## config.mk

```make
export PLATFORM = asap7
export DESIGN_NAME = mem_port_arbiter
export DESIGN_NICKNAME = d
export VERILOG_FILES = /design/src/rtl/mem_port_arbiter.sv
export SDC_FILE = /design/constraint.sdc
export NUM_CORES = 1
export LEC_CHECK = 0
export BUFFER_PORTS_ARGS = -buffer_cell BUFx2_ASAP7_75t_R
export CORE_MARGIN = 1
export CORE_UTILIZATION = 37
export CORNER = BC
export CTS_CLUSTER_SIZE = 8
export DETAILED_ROUTE_END_ITERATION = 10
export HOLD_SLACK_MARGIN = 10.0
export MAX_ROUTING_LAYER = M5
export PLACE_DENSITY = 0.9
export SETUP_SLACK_MARGIN = 5.0
export SYNTH_ARGS = -nofsm -noshare
export SYNTH_HDL_FRONTEND = slang
export SYNTH_SLANG_ARGS = --single-unit
```

## constraint.sdc

```tcl
# times in ps, capacitances in fF
create_clock -name clk -period 440 [get_ports clk]
set_input_delay 22 -clock clk [delete_from_list [all_inputs] [get_ports clk]]
set_output_delay 22 -clock clk [all_outputs]
set_load 1 [all_outputs]
```

## src/rtl/mem_port_arbiter.sv

```systemverilog
// mem_port_arbiter
//   Shares one memory port between instruction fetch (m0) and the EXU
//   load/store handler (m1). Requests are arbitrated round-robin, and a grant
//   is locked while its downstream request is stalled. A 1-bit ID FIFO
//   remembers who issued each in-flight transaction, so that in-order
//   responses can be routed back to the right requester.
//
// Ports
//   clk, rst_n        core clock, asynchronous active-low reset
//   m0_req_slv_*      fetch request in     (vld/rdy, addr, st, data, strobe)
//   m0_rsp_mst_*      fetch response out   (vld/rdy, data)
//   m1_req_slv_*      ldst request in
//   m1_rsp_mst_*      ldst response out
//   s_req_mst_*       downstream request out
//   s_rsp_slv_*       downstream response in (strictly in request order)
//   busy              high while any transaction is outstanding
module mem_port_arbiter #(
  parameter int unsigned OSTD_DEPTH = 4,
  parameter int unsigned AW         = 32,
  parameter int unsigned DW         = 32
) (
  input  logic            clk,
  input  logic            rst_n,

  input  logic            m0_req_slv_vld,
  output logic            m0_req_slv_rdy,
  input  logic [AW-1:0]   m0_req_slv_addr,
  input  logic            m0_req_slv_st,
  input  logic [DW-1:0]   m0_req_slv_data,
  input  logic [DW/8-1:0] m0_req_slv_strobe,
  output logic            m0_rsp_mst_vld,
  input  logic            m0_rsp_mst_rdy,
  output logic [DW-1:0]   m0_rsp_mst_data,

  input  logic            m1_req_slv_vld,
  output logic            m1_req_slv_rdy,
  input  logic [AW-1:0]   m1_req_slv_addr,
  input  logic            m1_req_slv_st,
  input  logic [DW-1:0]   m1_req_slv_data,
  input  logic [DW/8-1:0] m1_req_slv_strobe,
  output logic            m1_rsp_mst_vld,
  input  logic            m1_rsp_mst_rdy,
  output logic [DW-1:0]   m1_rsp_mst_data,

  output logic            s_req_mst_vld,
  input  logic            s_req_mst_rdy,
  output logic [AW-1:0]   s_req_mst_addr,
  output logic            s_req_mst_st,
  output logic [DW-1:0]   s_req_mst_data,
  output logic [DW/8-1:0] s_req_mst_strobe,

  input  logic            s_rsp_slv_vld,
  output logic            s_rsp_slv_rdy,
  input  logic [DW-1:0]   s_rsp_slv_data,

  output logic            busy
);

  localparam int unsigned PW = $clog2(OSTD_DEPTH);
  localparam int unsigned CW = $clog2(OSTD_DEPTH + 1);

  logic [CW-1:0] ostd_cnt;
  logic [PW-1:0] wr_ptr;
  logic [PW-1:0] rd_ptr;
  logic          id_fifo [OSTD_DEPTH];
  logic          rr_last;
  logic          lock_vld;
  logic          lock_id;

  logic          full;
  logic          empty;
  logic          win_vld;
  logic          win_id;
  logic          head;
  logic          push;
  logic          pop;

  assign full  = (ostd_cnt == CW'(OSTD_DEPTH));
  assign empty = (ostd_cnt == '0);
  assign busy  = ~empty;

  // A locked grant overrides arbitration until its request is accepted.
  always_comb begin
    win_vld = 1'b0;
    win_id  = 1'b0;
    if (lock_vld) begin
      win_vld = 1'b1;
      win_id  = lock_id;
    end else if (m0_req_slv_vld && m1_req_slv_vld) begin
      win_vld = 1'b1;
      win_id  = ~rr_last;
    end else if (m0_req_slv_vld) begin
      win_vld = 1'b1;
      win_id  = 1'b0;
    end else if (m1_req_slv_vld) begin
      win_vld = 1'b1;
      win_id  = 1'b1;
    end
  end

  // Request path: rdy depends only on registered count, never on the response side.
  assign s_req_mst_vld    = win_vld & ~full;
  assign s_req_mst_addr   = win_id ? m1_req_slv_addr   : m0_req_slv_addr;
  assign s_req_mst_st     = win_id ? m1_req_slv_st     : m0_req_slv_st;
  assign s_req_mst_data   = win_id ? m1_req_slv_data   : m0_req_slv_data;
  assign s_req_mst_strobe = win_id ? m1_req_slv_strobe : m0_req_slv_strobe;
  assign m0_req_slv_rdy   = s_req_mst_rdy & ~full & win_vld & ~win_id;
  assign m1_req_slv_rdy   = s_req_mst_rdy & ~full & win_vld &  win_id;
  assign push             = s_req_mst_vld & s_req_mst_rdy;

  // Response path: the FIFO head names the requester that owns the response.
  assign head            = id_fifo[rd_ptr];
  assign m0_rsp_mst_vld  = s_rsp_slv_vld & ~empty & ~head;
  assign m1_rsp_mst_vld  = s_rsp_slv_vld & ~empty &  head;
  assign m0_rsp_mst_data = s_rsp_slv_data;
  assign m1_rsp_mst_data = s_rsp_slv_data;
  assign s_rsp_slv_rdy   = ~empty & (head ? m1_rsp_mst_rdy : m0_rsp_mst_rdy);
  assign pop             = s_rsp_slv_vld & s_rsp_slv_rdy;

  always_ff @(posedge clk) begin
    if (push) begin
      id_fifo[wr_ptr] <= win_id;
    end
  end

  always_ff @(posedge clk or negedge rst_n) begin
    if (!rst_n) begin
      ostd_cnt <= '0;
      wr_ptr   <= '0;
      rd_ptr   <= '0;
      rr_last  <= 1'b1;
      lock_vld <= 1'b0;
      lock_id  <= 1'b0;
    end else begin
      if (push) begin
        wr_ptr   <= wr_ptr + PW'(1);
        rr_last  <= win_id;
        lock_vld <= 1'b0;
      end else if (s_req_mst_vld) begin
        lock_vld <= 1'b1;
        lock_id  <= win_id;
      end
      if (pop) begin
        rd_ptr <= rd_ptr + PW'(1);
      end
      case ({push, pop})
        2'b10:   ostd_cnt <= ostd_cnt + CW'(1);
        2'b01:   ostd_cnt <= ostd_cnt - CW'(1);
        default: ostd_cnt <= ostd_cnt;
      endcase
    end
  end

endmodule

```

Yosys cells after proc, flatten, opt, wreduce, memory -nomap -nowiden. Memories as Yosys holds them, arrays and structs flattened. Cells that the tools add are included.

Register bits: 10. Latch bits: 0. Memory bits (writable): 4. Bits in read-only memories: 0. Output and inout bits: 140. Word-level logic and storage cells: 53. Memories kept: 1.

$add $sub $neg: 4. Multiply operators: 0. Divide/modulo/power cells: 0. $lt $le $gt $ge: 0. Eq/ne operators: 3. Shifts and indexed selects: 0. Multiplexer cells: 17. Bitwise logic cells: 17. Reductions and logical operators: 5.

Memories: id_fifo (words 4, width 1, read ports 1, clocked after memory_dff 0, wr ports 1, RTL line 65) `logic id_fifo [OSTD_DEPTH];`.

Operator list (count): two-way mux 32 bit (2); two-way mux 1 bit (13); AND 1 bit (11); inverter 1 bit (6); one-hot mux 3 bit (2 select lines) (1); adder 2 x 1 -> 2 bit (second input constant) (2); two-way mux 4 bit (1); nonzero test 2 bit (2); adder 3 x 1 -> 3 bit (second input constant) (1); == test 3 bit (second input constant) (1); logical NOT 3 bit (1); subtractor 3 x 1 -> 3 bit (second input constant) (1); == test 2 x 1 -> 1 bit (second input constant) (1); == test 2 bit (second input constant) (1); AND reduction 2 bit (1); logical AND 1 bit (1).

Logic depth before layout (Yosys ltp). Gate-level depths: netlist of run 1.

Depth after elaboration: 8. Gate-level depth with buffers: 7. Depth with buffers taken out: 6.

Worst setup path before layout of run 1. OpenSTA, ideal clock, no wires.

Kind: flip-flop to flip-flop. Start point: register ostd_cnt[0]. End point: register ostd_cnt[2]. Arrival time: 178.4 ps. Slack: 246.9 ps. Stages on the path, launching flop included: 8. Cell sequence: DFFASRHQNx1 AND2x2 AO221x1 BUFx3 OR3x1 INVx1 AND3x1 AO21x1.

Cells in the longest elaborated chain, start to end: 6.

RTL lines: start, declared (RTL line 62) `logic [CW-1:0] ostd_cnt;`; start signal, assigned (RTL line 147) `2'b10: ostd_cnt <= ostd_cnt + CW'(1);`; start signal, assigned (RTL line 148) `2'b01: ostd_cnt <= ostd_cnt - CW'(1);`; start signal, assigned (RTL line 149) `default: ostd_cnt <= ostd_cnt;`; == test 3 bit or logical NOT 3 bit (tied branches) (RTL line 78, 79); inverter 1 bit, on equally long branches (RTL line 102, 117); AND 1 bit, on equally long branches (RTL line 102, 117); AND 1 bit, on equally long branches (RTL line 109, 118); == test 2 x 1 -> 1 bit or == test 2 bit (tied branches) (RTL line 146) `case ({push, pop})`; one-hot mux 3 bit (2 select lines) or nonzero test 2 bit (tied branches).

Parallel ways exist; a longest one is shown, timed or not. A chain may end at the register's enable or synchronous reset.

Worst setup path in the final report of run 1.
Start point: register lock_vld. End point: output port s_req_mst_strobe[1].

Cells in the longest elaborated chain, start to end: 2.

RTL lines: start, declared (RTL line 67) `logic lock_vld;`; start signal, assigned (RTL line 132) `lock_vld <= 1'b0;`; start signal, assigned (RTL line 138) `lock_vld <= 1'b0;`; start signal, assigned (RTL line 140) `lock_vld <= 1'b1;`; two-way mux 1 bit (RTL line 86) `if (lock_vld) begin`; two-way mux 4 bit (RTL line 106) `assign s_req_mst_strobe = win_id ? m1_req_slv_strobe : m0_req_slv_strobe;`; end, declared (RTL line 50) `output logic [DW/8-1:0] s_req_mst_strobe,`.

No other way between the ends.

==> results.sh, run 1 <==
export IMPL_yosysTopAreaCell="AND2x2"
export IMPL_critical_path_top_cell_by_count="AO21x1"
export IMPL_hold_path_class="input pin to asynchronous set/reset pin"
export IMPL_worstPathCellList="NOR2x1, AO21x1, BUFx3, AO21x1, BUFx2"
export IMPL_route_layer_m2_wl_um=309
export IMPL_timing_max_transition_violations_final=0
export IMPL_holdWs_ps=11.6
export IMPL_post_synth_most_frequent_cells="BUFx2, AND2x2, AO21x1"
export IMPL_avgRoutedWirePerCell_um=2.01
export IMPL_finalSetupTns_ps=0
export IMPL_synth_flop_cell="DFFASRHQNx1"
export IMPL_yosys_top_cells_area="AND2x2, AO21x1, BUFx2, DFFASRHQNx1, DFFHQNx1"
export IMPL_leakage_uw=0.0264
export IMPL_final_layout_size_suffix_gt1_frac=0.688
export IMPL_cp_slowest_stage_delay_ps=59
export IMPL_post_synth_cell_area_avg_um2=0.0970
export IMPL_tightest_slew_ps=125
export IMPL_grt_max_degree=50
export IMPL_cts_tree="done"
export IMPL_post_synth_inst_count=307
export IMPL_final_net_count=644
export IMPL_worst_endpoint_required_ps=418
export IMPL_irDropWorstVdd_mv=3.36
export IMPL_route_detailed_vias_per_inst=6.10
export IMPL_clk_pin_slew_ps=19
export IMPL_power_density_nw_per_um2=16100
export IMPL_max_cap_violations=0
export IMPL_global_route_usage_total=0.132
export IMPL_route_antenna_remaining_nets=0
export IMPL_synth_yosys_warnings=1
export IMPL_fillers=411
export IMPL_finalNonFillerCells=529
export IMPL_fp_dieW_um=11.0
export IMPL_io_pins=318
export IMPL_cts_root_buf="BUFx2"
export IMPL_post_place_ws_ps=177
export IMPL_skew_ps=2.78
export IMPL_cts_path_max_buffers=2
export IMPL_setup_worst_path_start_class="register"
export IMPL_slew_headroom=0.610
export IMPL_post_route_worst_setup_slack_ps=130
export IMPL_chipHeight_um=11.0
export IMPL_path_buf_inv=2
export IMPL_dpl_cell_count=523
export IMPL_synthesis_area_um2=29.8
export IMPL_synth_largest_type_area_fraction=0.223
export IMPL_start_util=0.387
export IMPL_critical_path_slowest_cell="AO21x1"
export IMPL_synth_cell_types=24
export IMPL_crit_family="compound AO/OA/AOI/OAI gates"
export IMPL_ys_seq_area_frac=0.166
export IMPL_detail_route_wirelength_um=1060
export IMPL_m4RoutedLength_um=205
export IMPL_area_enclosed_by_the_die_boundary_um2=120
export IMPL_async_flop_share=0.714
export IMPL_maximum_level_of_the_cts_h_tree=1
export IMPL_grt_pass1_vias=3182
export IMPL_globalRouteOverflowTotal=0
export IMPL_status="finished clean"
export IMPL_dp_final_hpwl_um=952
export IMPL_worst_ep_arrival_time_ps=288
export IMPL_syn2layout_area_growth_pct=44.1
export IMPL_worst_setup_path_end_kind="primary output"
export IMPL_crit_path_max_fanout=49
export IMPL_fmax_mhz=3220
export IMPL_clock_sink_count=14
export IMPL_cts_buffers_inserted=3
export IMPL_drcViolationCount=0
export IMPL_core_um2=77.0
export IMPL_drtIter0Drc=67
export IMPL_post_route_min_period_ps=310
export IMPL_clk_latency_ps=31
export IMPL_synth_most_common_cell="BUFx2"
export IMPL_dr_total_vias=3225
export IMPL_antennaDiodeCount=0
export IMPL_rows=32
export IMPL_hold_viol=0
export IMPL_synth_seq_cells=14
export IMPL_drt_pass1_iter_count=2
export IMPL_grt_setup_unrepaired="false"
export IMPL_final_setup_viol_count=0
export IMPL_io_buffer_count=221
export IMPL_final_min_period_over_clock_period=0.706
export IMPL_wire_length_of_the_first_global_routing_pass_um=1600
export IMPL_criticalPathCategory="register to primary output"
export IMPL_detailroute_wirelength_m3_um=396
export IMPL_gp_congestion=0.682
-- cells by family after synthesis --
group,after synthesis,synth area share
other cells,1,0.00147
xor+xnor,6,0.0328
buf+inv,93,0.215
compound gates,89,0.276
flops,14,0.166
simple gates,104,0.308
-- cells in the final DEF, fill, tap and decap left out, types with 2 or more instances in the layout --
master / netlist / final
BUFx2: 79 / 227
AND2x2: 76 / 76
AO21x1: 72 / 72
INVx1: 13 / 13
DFFASRHQNx1: 10 / 10
TIEHIx1: 1 / 10
NAND2x1: 8 / 8
NOR2x1: 7 / 7
OR3x1: 6 / 6
OA21x2: 5 / 5
XNOR2x2: 5 / 5
AND3x1: 4 / 4
DFFHQNx1: 4 / 4
AOI21x1: 3 / 3
AO32x1: 3 / 3
OA211x2: 2 / 2
OAI21x1: 2 / 2
BUFx3: 1 / 2
-- what timing repair did --
item	4_1_cts	5_1_grt
gates resized for setup	0	0
hold buffers	2	0
setup buffers	0	0
endpoints found under the hold margin	10	0
-- where the power goes --
group / internal, µW / switching, µW
Combinational: 315 / 233
Sequential: 89.0 / 29.2
Clock: 12.1 / 15.0
Total: 416 / 277
-- area by class of cell --
type / instances / area (µm²) / share of cell area
Multi-Input combinational cell: 199 / 18.4 / 0.428
Timing Repair Buffer: 225 / 16.4 / 0.383
Sequential cell: 14 / 4.96 / 0.115
Tap cell: 64 / 1.87 / 0.0435
Inverter: 13 / 0.569 / 0.0132
Tie cell: 10 / 0.437 / 0.0102
Clock buffer: 4 / 0.292 / 0.00679
-- routing by layer --
layer / vias to the layer above / track usage / share of wire
M3: 304 / 0.174 / 0.37
M4: 225 / 0.0766 / 0.19
M5: 0 / 0.0720 / 0.14
M6: 0 / - / 0
M1: 1242 / - / -
M7: - / - / 0
M2: 1454 / 0.185 / 0.29
-- worst min-delay path: cells and delay by family --
kind     cells  cell delay, ps
buf+inv      3              44
-- per-stage QoR --
step / utilization / total power (µW) / instance area (µm²)
after floorplan: - / 517 / 30.2
after global placement: 0.552 / 662 / 42.5
after detailed placement: 0.552 / 669 / 42.5
after CTS: 0.558 / 696 / 42.9
after global routing: 0.558 / 721 / 42.9
final: 0.558 / 693 / 42.9
-- state kept, by name (all words and copies together), names as in the netlist --
register  cells
lock_vld      1
rd_ptr        2
id_fifo       4
rr_last       1
ostd_cnt      3
lock_id       1
wr_ptr        2
-- final timing paths --
| check | start | end | slack [ps] | cells after the start |
|---|---|---|---|---|
| min in group clk | s_req_mst_rdy | lock_id | 12 | 3 |
| hold reg to reg | rr_last | rr_last | 40 | 1 |
| hold / removal | rst_n | rd_ptr[1] | 12 | 3 |
| setup / recovery | lock_vld | s_req_mst_strobe[1] | 130 | 5 |
| setup reg to reg | ostd_cnt[0] | ostd_cnt[2] | 232 | 6 |
| max in group asynchronous | rst_n | rr_last | 405 | 3 |
Power figures use the tool's default switching activity.
==> run 2, diff against run 1 <==
Settings changed: CORE_UTILIZATION 37 to 34, PLACE_DENSITY 0.9 to 0.83.
Clock period 440 ps to 290 ps, I/O delays scaled along.
==> results.sh, run 2 (synthesis results as in run 1) <==
export IMPL_status="finished clean"
export IMPL_irDropWorstVdd_mv=6.70
export IMPL_wire_length_of_the_first_global_routing_pass_um=1610
export IMPL_clock_sink_count=14
export IMPL_power_density_nw_per_um2=24700
export IMPL_cts_tree="done"
export IMPL_io_pins=318
export IMPL_fillers=444
export IMPL_max_flop_register="id_fifo"
export IMPL_drt_pass1_iter_count=3
export IMPL_timing_critical_path_to="s_req_mst_addr[28]"
export IMPL_clk_latency_ps=32
export IMPL_final_setup_viol_count=0
export IMPL_dr_total_vias=3277
export IMPL_worst_ep_arrival_time_ps=232
export IMPL_detailroute_wirelength_m3_um=395
export IMPL_finalPower_uw=1070
export IMPL_maximum_level_of_the_cts_h_tree=1
export IMPL_drcViolationCount=0
export IMPL_start_util=0.349
export IMPL_resized_gates_after_cts=0
export IMPL_slew_headroom=0.690
export IMPL_max_cap_violations=0
export IMPL_worstReg2RegStart="ostd_cnt[0]"
export IMPL_finalSetupTns_ps=0
export IMPL_placedInstanceArea_um2=42.8
export IMPL_leakage_uw=0.0267
export IMPL_skew_ps=3.00
export IMPL_io_buffer_count=221
export IMPL_global_route_usage_total=0.130
export IMPL_multiInputGateArea_um2=18.4
export IMPL_hold_path_class="input pin to register"
export IMPL_worst_setup_path_end_kind="primary output"
export IMPL_timing_rr_end="ostd_cnt[2]"
export IMPL_grt_setup_unrepaired="false"
export IMPL_dp_final_hpwl_um=1030
export IMPL_gp_congestion=0.656
export IMPL_route_layer_m2_wl_um=313
export IMPL_drtIter0Drc=80
export IMPL_post_route_worst_setup_slack_ps=43.7
export IMPL_cts_path_max_buffers=2
export IMPL_r2r_slack_ps=84
export IMPL_core_um2=85.3
export IMPL_worstPathCellList="NOR2x1, AOI21x1, BUFx3, AND2x2, AO21x1, BUFx2"
export IMPL_post_route_util=0.510
export IMPL_timing_critical_path_from="lock_vld"
export IMPL_final_net_count=648
export IMPL_setup_worst_path_start_class="register"
export IMPL_layout_cells_most_common="BUFx2"
export IMPL_fin_area_um2=43.5
export IMPL_cts_root_buf="BUFx2"
export IMPL_detail_route_wirelength_um=1160
export IMPL_fmax_mhz=4060
export IMPL_syn2layout_area_growth_pct=45.9
export IMPL_sequential_cell_area_um2=4.96
export IMPL_globalRouteOverflowTotal=0
export IMPL_cp_slowest_stage_delay_ps=59
export IMPL_worst_endpoint_required_ps=276
export IMPL_clk_pin_slew_ps=20
export IMPL_final_layout_size_suffix_gt1_frac=0.691
export IMPL_grt_max_degree=49
export IMPL_commonest_cells_after_routing_fill_and_taps_aside="BUFx2, AND2x2, AO21x1"
export IMPL_rows=34
export IMPL_criticalPathCategory="register to primary output"
export IMPL_cts_buffers_inserted=3
export IMPL_grt_pass1_vias=3173
export IMPL_tightest_slew_ps=99.3
export IMPL_post_place_ws_ps=84.6
export IMPL_antennaDiodeCount=0
export IMPL_crit_path_max_fanout=48
export IMPL_ff2ff_path_depth=6
export IMPL_biggest_registers_after_layout="id_fifo x4, ostd_cnt x3"
export IMPL_largest_register_ffs=4
export IMPL_area_enclosed_by_the_die_boundary_um2=129
export IMPL_post_route_min_period_ps=246
export IMPL_timing_max_transition_violations_final=0
export IMPL_m4RoutedLength_um=235
export IMPL_avgRoutedWirePerCell_um=2.16
export IMPL_critical_path_slowest_cell="DFFASRHQNx1"
export IMPL_route_antenna_remaining_nets=0
export IMPL_chipHeight_um=11.4
export IMPL_final_min_period_over_clock_period=0.849
export IMPL_hold_viol=0
export IMPL_route_detailed_vias_per_inst=6.10
export IMPL_fp_dieW_um=11.4
run 2: cell count changes in the layout (fill, tap and decap cells not counted), sizes merged:
cell	previous run	this run
BUF	229	233
run 2: worst max-delay path, delay by kind of cell, from the launching register on:
family	cells	cell delay (ps)
AND/OR/NAND/NOR	2	46
flip-flops	1	59
AO/OA/AOI/OAI	2	29
buffers and inverters	2	50
run 2: area by class of cell:
cell class / count / area share
clock buffer: 4 / 0.00906
inverter: 13 / 0.0131
multi-input combinational: 199 / 0.423
sequential: 14 / 0.114
tap: 68 / 0.0456
tie: 10 / 0.0101
timing repair buffer: 229 / 0.385
run 2: how the worst min path moves through the flow:
stage	from	endpoint	slack, ps	cells after the start
6_report	s_req_mst_rdy	lock_id	13	4
5_1_grt	s_req_mst_rdy	lock_id	14	4
4_1_cts	s_req_mst_rdy	lock_id	13	4
3_5_place_dp	rst_n	wr_ptr[1]	19	1
3_3_place_gp	rst_n	wr_ptr[1]	19	1
2_1_floorplan	rst_n	rr_last	-11	0
run 2: metal layers:
layer	GRT usage	share of wire
M2	0.186	0.27
M3	0.159	0.34
M4	0.0680	0.20
M5	0.0897	0.18
M6	-	0
M7	-	0
run 2: what timing repair did:
action                     CTS  global route
setup buffers                0             0
hold buffers                 4             0
hold endpoints to repair    12             0
setup endpoints to repair    0             0
run 2: through the flow:
step / std cells / hold slack [ps]
finish: 537 / 12.6
global route: 537 / 13.5
CTS: 537 / 12.8
detailed placement: 529 / 18.7
global placement: 529 / 19.2
floorplan: 316 / -11.3
run 2: report_power, final:
group / internal, µW / leakage (µW) / total [µW] / switching, µW
logic: 481 / 0.0246 / 842 / 361
registers: 135 / 0.00178 / 179 / 44.2
clock network: 29.4 / 0.000283 / 53.4 / 24.0
total: 645 / 0.0267 / 1070 / 429
